--- config.mk ---
export PLATFORM = ihp-sg13g2
export DESIGN_NAME = hash_msg_feeder
export DESIGN_NICKNAME = d
export VERILOG_FILES = /design/src/rtl/hash_msg_feeder.sv
export SDC_FILE = /design/constraint.sdc
export NUM_CORES = 1
export LEC_CHECK = 0
export ABC_AREA = 0
export BUFFER_PORTS_ARGS = -buffer_cell sg13g2_buf_2
export CORE_ASPECT_RATIO = 1.4
export CORE_MARGIN = 20
export CORE_UTILIZATION = 55
export DETAILED_ROUTE_END_ITERATION = 10
export PLACE_DENSITY = 0.84
export SLEW_MARGIN = 25
export SYNTH_ARGS = -nofsm -noshare
export SYNTH_HDL_FRONTEND = slang
export SYNTH_SLANG_ARGS = --single-unit
--- constraint.sdc ---
create_clock -name clk -period 4.02 [get_ports clk]
set_clock_uncertainty 0.05 [all_clocks]
set_input_delay 0.201 -clock clk [delete_from_list [all_inputs] [get_ports clk]]
set_output_delay 0.201 -clock clk [all_outputs]
set_load 0.03 [all_outputs]
--- src/rtl/hash_msg_feeder.sv ---
// hash_msg_feeder: buffers message bytes and feeds them to the hash core with start/End_Of_File framing
module hash_msg_feeder #(
  parameter int DEPTH = 8,
  parameter int LEN_W = 16
) (
  input  logic             clk,
  input  logic             rst_n,
  input  logic             in_valid,
  input  logic [7:0]       in_data,
  input  logic             in_last,
  input  logic             in_empty,
  output logic             in_ready,
  output logic             start,
  output logic             F_dr,
  output logic [7:0]       M_out,
  input  logic             F_rtr,
  output logic             End_Of_File,
  input  logic             H_ready,
  output logic [LEN_W-1:0] msg_len,
  output logic             len_ovf
);
  localparam int AW = $clog2(DEPTH);
  typedef enum logic [1:0] {IDLE, ACTIVE, EOF_WAIT} state_t;
  state_t state;
  logic [9:0] mem [DEPTH];
  logic [AW-1:0] wr_ptr, rd_ptr;
  logic [AW:0] count;
  logic [LEN_W-1:0] byte_cnt, cnt_inc;
  logic ovf, ovf_inc, fifo_empty, push, pop, data_pop, mark_pop;
  assign fifo_empty = count == '0;
  assign in_ready = count != (AW+1)'(DEPTH);
  assign push = in_valid & in_ready;
  assign M_out = fifo_empty ? 8'h00 : mem[rd_ptr][7:0];
  assign F_dr = state == ACTIVE & !fifo_empty & !mem[rd_ptr][9];
  assign data_pop = F_dr & F_rtr;
  // zero-length markers are consumed here; the core never sees them
  assign mark_pop = state == ACTIVE & !fifo_empty & mem[rd_ptr][9];
  assign pop = data_pop | mark_pop;
  assign cnt_inc = &byte_cnt ? byte_cnt : byte_cnt + 1'b1;
  assign ovf_inc = ovf | &byte_cnt;
  always_ff @(posedge clk)
    if (push) mem[wr_ptr] <= {in_empty, in_last | in_empty, in_empty ? 8'h00 : in_data};
  always_ff @(posedge clk or negedge rst_n)
    if (!rst_n) begin
      wr_ptr <= '0;
      rd_ptr <= '0;
      count <= '0;
    end else begin
      wr_ptr <= push ? wr_ptr + 1'b1 : wr_ptr;
      rd_ptr <= pop ? rd_ptr + 1'b1 : rd_ptr;
      count <= count + (AW+1)'(push) - (AW+1)'(pop);
    end
  always_ff @(posedge clk or negedge rst_n)
    if (!rst_n) begin
      state <= IDLE;
      start <= 1'b0;
      End_Of_File <= 1'b0;
      byte_cnt <= '0;
      ovf <= 1'b0;
      msg_len <= '0;
      len_ovf <= 1'b0;
    end else begin
      start <= 1'b0;
      case (state)
        IDLE: if (!fifo_empty) begin
          state <= ACTIVE;
          start <= 1'b1;
          byte_cnt <= '0;
          ovf <= 1'b0;
        end
        ACTIVE: if (mark_pop) begin
          state <= EOF_WAIT;
          End_Of_File <= 1'b1;
          msg_len <= '0;
          len_ovf <= 1'b0;
        end else if (data_pop) begin
          byte_cnt <= cnt_inc;
          ovf <= ovf_inc;
          if (mem[rd_ptr][8]) begin
            state <= EOF_WAIT;
            End_Of_File <= 1'b1;
            msg_len <= cnt_inc;
            len_ovf <= ovf_inc;
          end
        end
        EOF_WAIT: if (H_ready) begin
          state <= IDLE;
          End_Of_File <= 1'b0;
        end
        default: state <= IDLE;
      endcase
    end
endmodule

==> impl_summary.log, run 1 <==
INFO  metric clk_slew_on_worst_s_h_paths = 0.02 ns
INFO  metric relSlewSlack = 68.3%
INFO  metric clock_tree_from_tritoncts = built
INFO  metric ys_top_cells_by_area = dfrbpq_1 (55%), mux2_1 (13%), mux4_1 (6.4%)
INFO  metric postLayoutCoreUtil = 68.5%
INFO  metric average_footprint_of_a_synthesized_cell = 20.2 µm²
INFO  metric grt_pass1_vias = 4703
INFO  metric die_width = 161 µm
INFO  metric leakage = 504 nW
INFO  metric taps = 0
INFO  metric final-max-slew-violation-count = 0
INFO  metric timing.final.setup_violations = 0
INFO  metric totalNegativeSetupSlack = 0 ns
INFO  metric worst_hold_path_type = in2reg
INFO  metric timing.critical_path.required = 3.77 ns
INFO  metric post-layout-total-power = 0.00546 W
INFO  metric avgViaCountPerCell = 6.42
INFO  metric initial_utilization = 56.5%
INFO  metric fmaxAchievable = 393 MHz
INFO  metric power.ir.vdd_worst = 12.3 mV
INFO  metric io_pins = 44
INFO  metric outcome = complete, but fails checks
INFO  metric most_frequent_cells_in_the_layout = dfrbpq_1 (128), tiehi (80), mux2_1 (79)
INFO  metric routedWlPerCell = 28.6 µm
INFO  metric grt_first_pass_wirelength = 32900 µm
INFO  metric grt_setup_unrepaired = false
INFO  metric critPathMaxStageDelay = 0.37 ns
INFO  metric drv_fanout = 1
INFO  metric yosysWarningCount = 1
INFO  metric synth.lib_cells_used.distinct = 31
INFO  metric post_cts.repair.setup_buffers = 0
INFO  metric cellPowerDensity = 396 nW/µm²
INFO  metric final_hold_viol_count = 0
INFO  metric cts_buffer_depth = 3
INFO  metric min_period_over_period = 63.3%
INFO  metric hold_slack = 0.0935 ns
INFO  metric arr_time_crit_path = 2.29 ns
INFO  metric dpl.hpwl = 14800 µm
INFO  metric criticalPathCategory = reg2out
INFO  metric core_area = 20100 µm²
INFO  metric synth_seq_cells = 128
INFO  metric violations_in_the_final_reports = max-fanout violations
INFO  metric floorplan.rows = 44
INFO  metric remaining_drc_errors = 0
INFO  metric io_buffer_count = 43
INFO  metric timing.max_cap.violations = 0
INFO  metric pin_count_of_the_biggest_net_entering_global_routing = 17
INFO  metric post_synth_inst_count = 564
INFO  metric transition_time_at_the_pin_with_the_least_slew_margin = 0.795 ns
INFO  metric gr-total-overflow = 0
INFO  metric dominantRegCellSynth = dfrbpq_1
INFO  metric final_common_cell = dfrbpq_1
INFO  metric setup.worst_path.start_class = flip-flop
INFO  metric cts-root-buf = buf_8
INFO  metric post_cts.resized_instances = 0
INFO  metric dr_total_vias = 4678
INFO  metric final_antenna_net_count = 0
INFO  metric antenna_cells = 0
INFO  metric syn2layout_area_growth = 21.2%
INFO  metric worstSkewPairLatency = 0.36 ns
INFO  metric num-nets-final = 746
INFO  metric drive_gt1_share = 13.0%
INFO  metric worst_path_buf_inv = 4
INFO  metric cts-buffers-inserted = 49
INFO  metric design.die.area = 33900 µm²
INFO  metric drtIter0Drc = 299
INFO  metric routabilityCongestion = 0.520
INFO  metric endpoint_type_of_the_worst_setup_path = output pin
INFO  metric route.final.wire_length = 20900 µm
INFO  metric grt_usage = 8.42%
INFO  metric yosys.area.top_type_share = 55.2%
INFO  metric die_outline_height = 210 µm
INFO  metric synth.cell_area = 11400 µm²
INFO  metric layout_min_cycle_time = 2.54 ns
INFO  metric critical_path.cell_chain = buf_1, buf_1, buf_1, mux4_1, nand2b_1, a21oi_1, buf_2
INFO  metric tritoncts_num_sinks = 128
INFO  metric yosysSeqAreaShare = 55.2%
INFO  metric detailedRoute.firstPassIterationCount = 5
INFO  metric timing.critical_path.max_delay_family = buffers and inverters
INFO  metric synth_largest_area_cell = dfrbpq_1
INFO  metric cp_common_cell = buf_1
INFO  metric cts-hold-fix-buffers = 2
INFO  metric antenna_violations_before_repair = 0
INFO  metric htree_levels = 5
INFO  metric crit_fanout = 7
INFO  metric critical-path-slowest-cell = buf_1
[per-stage QoR]
step	setup WS, ns	std cells	area [µm²]
final	1.48	729	13800
after global routing	1.38	729	13800
after CTS	1.48	729	13800
after detailed placement	1.83	678	12200
after global placement	1.92	678	12200
after floorplan	2.43	643	11900
[registers in the layout, indices dropped and copies added, names as in the netlist]
name / flops
count: 4
state: 2
byte_cnt: 16
End_Of_File: 1
mem: 80
start: 1
len_ovf: 1
msg_len: 16
wr_ptr: 3
rd_ptr: 3
ovf: 1
[area by class of cell]
class	count	area, µm²
Fill cell	883	6340
Timing Repair Buffer	86	720
Inverter	16	87.1
Sequential cell	128	6270
Tie cell	80	581
Multi-Input combinational cell	370	4610
Clock buffer	49	1500
[cells by family (layout without fill, tap and decap cells)]
kind of cell              Yosys count  count (layout)  share of synthesized area, %
and+or+nand+nor                   175             175                          13.2
DFF                               128             128                          55.2
muxes                              98              98                          19.0
AOI/OAI and AO/OA                  88              88                          7.25
buffers and inverters              65             151                          4.18
xor gates and xnor gates            9               9                          1.15
other                               1              80                        0.0639
[path summary, 6_finish.rpt]
path                                 from     endpoint  slack, ns  cells after the start
max in group asynchronous           rst_n    rd_ptr[2]       2.84                      5
worst max-delay path            rd_ptr[0]     M_out[6]       1.48                      7
min in group asynchronous           rst_n  End_Of_File       0.34                      2
worst min register to register    len_ovf      len_ovf       0.23                      2
worst max register to register  rd_ptr[0]   msg_len[6]       1.79                      8
worst min-delay path             in_valid    wr_ptr[0]       0.09                      4
[routing by layer]
| metal | up-vias | wire length [µm] | global-route usage [%] |
|---|---|---|---|
| Metal1 | 2343 | - | - |
| Metal2 | 2189 | 11900 | 23.3 |
| Metal5 | - | 0 | 0 |
| Metal3 | 146 | 8220 | 11.5 |
| Metal4 | 0 | 784 | 0.251 |
[worst min-delay path, delay by kind of cell]
family / cells / cell delay (ns)
AO/OA/AOI/OAI: 1 / 0.05
XOR/XNOR: 1 / 0.06
buffers and inverters: 2 / 0.14
[cell usage after synthesis (9+ instances only)]
cell type / count
nor2b_1: 13
nand3_1: 9
nor3_1: 11
o21ai_1: 54
mux4_1: 19
inv_1: 16
buf_1: 40
nand2_1: 55
dfrbpq_1: 128
nor2_1: 34
nand2b_1: 19
a21oi_1: 25
mux2_1: 79
[report_power, final]
| part | internal, W | switching (W) | total [W] |
|---|---|---|---|
| logic | 0.000665 | 0.000635 | 0.00130 |
| clock network | 0.00118 | 0.000465 | 0.00164 |
| registers | 0.00232 | 0.000199 | 0.00251 |
Note: power is estimated with default switching activity, not from simulation.
==> run 2, diff against run 1 <==
Settings changed: CORE_UTILIZATION 55 to 54, PLACE_DENSITY 0.84 to 0.86.
Clock period 4.02 ns to 2.2 ns, I/O delays scaled along.
==> run 2 against run 1 <==
  * The flow still finishes with violations (max-fanout violations)
  * First-iteration DRC count decreased by 5.4%
  * Critical path type unchanged
  * Total power increased by 83%
  * Critical endpoint is now M_out[4]
  * Critical path depth decreased by 1
  * Sequential share of layout area decreased by 0.42 points
  * Clock-buffer cell count unchanged
==> impl_summary.log, run 2 (synthesis gave the netlist of run 1 again) <==
INFO  metric outcome = complete, but fails checks
INFO  metric violations_in_the_final_reports = max-fanout violations
INFO  metric net-switching-power = 0.00240 W
INFO  metric timing.critical_path.required = 2.04 ns
INFO  metric taps = 0
INFO  metric drive_gt1_share = 13.3%
INFO  metric cts-root-buf = buf_8
INFO  metric cts-buffers-inserted = 49
INFO  metric criticalPathCategory = reg2out
INFO  metric grt_first_pass_wirelength = 33000 µm
INFO  metric hold_depth = 3
INFO  metric critical_path.cell_chain = buf_1, buf_1, mux4_1, nand2_1, a21oi_1, buf_2
INFO  metric hold_slack = 0.0288 ns
INFO  metric clk_slew_on_worst_s_h_paths = 0.02 ns
INFO  metric design.die.area = 34400 µm²
INFO  metric place_ws = 0.367 ns
INFO  metric worst_hold_startpoint = in_last
INFO  metric timing.final.setup_violations = 0
INFO  metric layout_min_cycle_time = 2.09 ns
INFO  metric htree_levels = 5
INFO  metric detailedRoute.firstPassIterationCount = 5
INFO  metric cts_buffer_depth = 3
INFO  metric critical-path-slowest-cell = buf_1
INFO  metric power_frac_seq = 45.9%
INFO  metric leakage = 520 nW
INFO  metric final_hold_viol_count = 0
INFO  metric worst_r2r_endpoint = msg_len[1]
INFO  metric cp_common_cell = buf_1
INFO  metric grt_pass1_vias = 4710
INFO  metric die_width = 163 µm
INFO  metric post-layout-total-power = 0.0100 W
INFO  metric worst_hold_path_type = in2reg
INFO  metric endpoint_type_of_the_worst_setup_path = output pin
INFO  metric grt_usage = 8.46%
INFO  metric gr-total-overflow = 0
INFO  metric sw_frac_of_total = 23.9%
INFO  metric floorplan.rows = 44
INFO  metric final_common_cell = dfrbpq_1
INFO  metric drtIter0Drc = 283
INFO  metric crit_fanout = 8
INFO  metric postLayoutCoreUtil = 68.3%
INFO  metric routabilityCongestion = 0.498
INFO  metric arr_time_crit_path = 1.93 ns
INFO  metric internal_power = 0.00761 W
INFO  metric fmaxAchievable = 479 MHz
INFO  metric routedWlPerCell = 28.8 µm
INFO  metric setup.worst_path.start_class = flip-flop
INFO  metric route.final.wire_length = 21400 µm
INFO  metric die_outline_height = 212 µm
INFO  metric transition_time_at_the_pin_with_the_least_slew_margin = 0.471 ns
INFO  metric min_period_over_period = 94.8%
INFO  metric antenna_violations_before_repair = 0
INFO  metric grt_setup_unrepaired = false
INFO  metric pin_count_of_the_biggest_net_entering_global_routing = 17
INFO  metric final-max-slew-violation-count = 0
INFO  metric io_pins = 44
INFO  metric pwr-share-comb = 24.0%
INFO  metric final_antenna_net_count = 0
INFO  metric io_buffer_count = 43
INFO  metric registers.top_by_ff_count = mem
INFO  metric rr_worst_depth = 8
INFO  metric initial_utilization = 55.8%
INFO  metric post_cts.repair.setup_buffers = 0
INFO  metric drv_fanout = 1
INFO  metric rr_startpoint = rd_ptr[0]
INFO  metric n_fill_cell = 853
INFO  metric avgViaCountPerCell = 6.52
INFO  metric syn2layout_area_growth = 22.3%
INFO  metric top_regs = mem (80), byte_cnt (16), msg_len (16)
INFO  metric dr_total_vias = 4841
INFO  metric post-route-worst-setup-slack = 0.114 ns
INFO  metric power.ir.vdd_worst = 5.57 mV
INFO  metric worstSkewPairLatency = 0.37 ns
INFO  metric tritoncts_num_sinks = 128
INFO  metric most_frequent_cells_in_the_layout = dfrbpq_1 (128), tiehi (80), mux2_1 (79)
INFO  metric power.share.clock = 30.1%
INFO  metric critPathMaxStageDelay = 0.36 ns
INFO  metric relSlewSlack = 81.2%
INFO  metric cellPowerDensity = 720 nW/µm²
INFO  metric r2r_slack = 0.29 ns
INFO  metric min_to = mem[2][8]
INFO  metric largest_reg_flops = 80
INFO  metric num-nets-final = 760
INFO  metric core_area = 20400 µm²
INFO  metric remaining_drc_errors = 0
INFO  metric timing.max_cap.violations = 0
INFO  metric totalNegativeSetupSlack = 0 ns
INFO  metric antenna_cells = 0
INFO  metric dpl.hpwl = 14900 µm
INFO  metric clock_tree_from_tritoncts = built
[run 2: cell types whose count changed in the layout (fill, tap and decap cells not counted)]
| cell | change |
|---|---|
| buf_1 | +8 |
| buf_2 | +4 |
| dlygate4sd3_1 | +2 |
[run 2: per-stage QoR]
step           instances  cell area [µm²]
2_1_floorplan        643            11900
3_3_place_gp         690            12300
3_5_place_dp         690            12300
4_1_cts              743            13900
5_1_grt              743            13900
6_report             743            13900
[run 2: power groups by stage]
| stage | clock network (W) | registers, W | logic (W) |
|---|---|---|---|
| after floorplan | 0 | 0.00444 | 0.00191 |
| after detailed placement | 0 | 0.00461 | 0.00234 |
| after global placement | 0 | 0.00456 | 0.00228 |
| final | 0.00301 | 0.00459 | 0.00240 |
| after global routing | 0.00315 | 0.00465 | 0.00259 |
| after CTS | 0.00303 | 0.00459 | 0.00241 |
[run 2: worst max-delay path by stage]
stage | from | end | slack (ns)
after floorplan | rd_ptr[0] | M_out[0] | 0.70
after global placement | rd_ptr[0] | msg_len[1] | 0.44
after global routing | rd_ptr[0] | M_out[3] | 0.02
after CTS | rd_ptr[0] | M_out[5] | 0.08
final | rd_ptr[0] | M_out[4] | 0.11
after detailed placement | rd_ptr[0] | msg_len[13] | 0.37
[run 2: per-layer routing]
metal   wire, µm  up-vias  global-route usage, %  share of wire (%)
Metal2     11700     2246                   23.2                 55
Metal1         -     2379                      -                  -
Metal3      8330      216                   11.4                 39
Metal4      1310        0                  0.616                6.1
Metal5         0        -                      0                  0
[run 2: critical path, delay by kind of cell (launching register included)]
family | cells | cell delay, ns
and+or+nand+nor | 1 | 0.06
AOI/OAI and AO/OA | 1 | 0.09
DFF | 1 | 0.27
buffers and inverters | 3 | 0.83
muxes | 1 | 0.31
[run 2: repair_timing]
item / CTS / global route
endpoints found under the setup margin: 0 / 1
gates resized for setup: 0 / 1
hold buffers: 4 / 0
hold endpoints to repair: 8 / 0
[run 2: cell type report]
class / instances / area, µm² / share of cell area (%)
sequential: 128 / 6270 / 45.1
multi-input combinational: 370 / 4610 / 33.2
clock buffer: 49 / 1500 / 10.8
timing repair buffer: 100 / 847 / 6.10
tie: 80 / 581 / 4.18
inverter: 16 / 87.1 / 0.626
==> run 3, diff against run 2 <==
Settings changed: SETUP_SLACK_MARGIN set to 0.2.
==> run 3 against run 2 <==
  * The flow still finishes with violations (max-fanout violations)
  * Combinational power about the same
  * Utilization is essentially flat
  * Highest routed layer unchanged
  * Critical path depth is the same
  * Clock power is essentially flat
  * Largest power group unchanged
  * Fmax rose by 14%
  * Critical endpoint is now M_out[5]
  * Hold slack improved by 0.0042 ns
  * Final cell count stayed put
  * Sequential power about the same
==> impl_summary.log, run 3 (synthesis gave the netlist of run 1 again) <==
INFO  metric outcome = complete, but fails checks
INFO  metric design.die.area = 34400 µm²
INFO  metric final_common_cell = dfrbpq_1
INFO  metric drv_fanout = 1
INFO  metric tritoncts_num_sinks = 128
INFO  metric post_cts.repair.setup_buffers = 0
INFO  metric largest_reg_flops = 80
INFO  metric grt_pass1_vias = 4712
INFO  metric post-layout-total-power = 0.0100 W
INFO  metric worst_hold_path_type = in2reg
INFO  metric registers.top_by_ff_count = mem
INFO  metric dr_total_vias = 4820
INFO  metric die_outline_height = 212 µm
INFO  metric top_regs = mem (80), byte_cnt (16), msg_len (16)
INFO  metric grt_first_pass_wirelength = 33000 µm
INFO  metric drtIter0Drc = 254
INFO  metric most_frequent_cells_in_the_layout = dfrbpq_1 (128), tiehi (80), mux2_1 (79)
INFO  metric cts-root-buf = buf_8
INFO  metric num-nets-final = 760
INFO  metric die_width = 163 µm
INFO  metric final-max-slew-violation-count = 0
INFO  metric taps = 0
INFO  metric endpoint_type_of_the_worst_setup_path = output pin
INFO  metric pin_count_of_the_biggest_net_entering_global_routing = 17
INFO  metric dpl.hpwl = 14900 µm
INFO  metric floorplan.rows = 44
INFO  metric drive_gt1_share = 13.6%
INFO  metric core_area = 20400 µm²
INFO  metric setup.worst_path.start_class = flip-flop
INFO  metric routabilityCongestion = 0.498
INFO  metric io_buffer_count = 43
INFO  metric htree_levels = 5
INFO  metric postLayoutCoreUtil = 68.3%
INFO  metric cellPowerDensity = 719 nW/µm²
INFO  metric layout_min_cycle_time = 1.84 ns
INFO  metric timing.max_cap.violations = 0
INFO  metric fmaxAchievable = 544 MHz
INFO  metric initial_utilization = 55.8%
INFO  metric transition_time_at_the_pin_with_the_least_slew_margin = 0.474 ns
INFO  metric gr-total-overflow = 0
INFO  metric relSlewSlack = 81.1%
INFO  metric grt_setup_unrepaired = false
INFO  metric routedWlPerCell = 28.8 µm
INFO  metric totalNegativeSetupSlack = 0 ns
INFO  metric crit_fanout = 8
INFO  metric antenna_cells = 0
INFO  metric io_pins = 44
INFO  metric leakage = 520 nW
INFO  metric remaining_drc_errors = 0
INFO  metric cts-buffers-inserted = 49
INFO  metric worstSkewPairLatency = 0.37 ns
INFO  metric final_antenna_net_count = 0
INFO  metric route.final.wire_length = 21400 µm
INFO  metric syn2layout_area_growth = 22.4%
INFO  metric criticalPathCategory = reg2out
INFO  metric timing.final.setup_violations = 0
INFO  metric antenna_violations_before_repair = 0
INFO  metric clock_tree_from_tritoncts = built
INFO  metric avgViaCountPerCell = 6.49
INFO  metric final_hold_viol_count = 0
INFO  metric n_fill_cell = 854
INFO  metric timing.critical_path.required = 2.04 ns
INFO  metric arr_time_crit_path = 1.68 ns
INFO  metric clk_slew_on_worst_s_h_paths = 0.02 ns
INFO  metric min_period_over_period = 83.5%
INFO  metric violations_in_the_final_reports = max-fanout violations
INFO  metric power.ir.vdd_worst = 5.57 mV
INFO  metric detailedRoute.firstPassIterationCount = 5
INFO  metric cts_buffer_depth = 3
INFO  metric grt_usage = 8.45%
[run 3: power by group]
group	switching [W]	internal, W
Sequential	0.000361	0.00423
Clock	0.000859	0.00215
Combinational	0.00117	0.00123
Total	0.00239	0.00761
[run 3: critical path, stage by stage, from the launching register on]
cell and delay (ns):
dfrbpq_1 0.27, buf_2 0.24, buf_2 0.23, mux4_1 0.30, nand2b_1 0.06, a21oi_1 0.08, buf_2 0.13
[run 3: layer usage]
| layer | GRT usage (%) | wire length (µm) |
|---|---|---|
| Metal2 | 23.1 | 11700 |
| Metal3 | 11.4 | 8320 |
| Metal4 | 0.616 | 1400 |
| Metal5 | 0 | 0 |
[run 3: repair_timing]
item / in CTS / in global routing
hold endpoints to repair: 8 / 0
setup endpoints to repair: 6 / 7
gates cloned: 0 / 0
hold buffers: 4 / 0
resized for setup: 2 / 1
[run 3: through the flow]
stage	std cells	hold WS [ns]	setup WS (ns)	instance area (µm²)
detailed placement	690	0.198	0.367	12300
global placement	690	0.197	0.436	12300
floorplan	643	0.129	0.699	11900
CTS	743	0.0181	0.194	13900
finish	743	0.0330	0.362	13900
global route	743	0.0362	0.265	13900
[run 3: cell type report]
cell class              instances  area, µm²  area share (%)
flip-flops and latches        128       6270            45.1
repair buffers                100        851            6.12
clock buffers                  49       1500            10.8
inverters                      16       87.1           0.626
tie cells                      80        581            4.18
multi-input cells             370       4610            33.2
[run 3: worst paths after layout]
| check | from | to | slack (ns) | cells past startpoint |
|---|---|---|---|---|
| max in group asynchronous | rst_n | wr_ptr[2] | 1.29 | 4 |
| min in group asynchronous | rst_n | msg_len[8] | 0.31 | 2 |
| hold reg to reg | msg_len[11] | msg_len[11] | 0.23 | 2 |
| setup reg to reg | byte_cnt[2] | msg_len[1] | 0.37 | 7 |
| hold / removal | in_last | mem[2][8] | 0.03 | 3 |
| setup / recovery | rd_ptr[0] | M_out[5] | 0.36 | 6 |
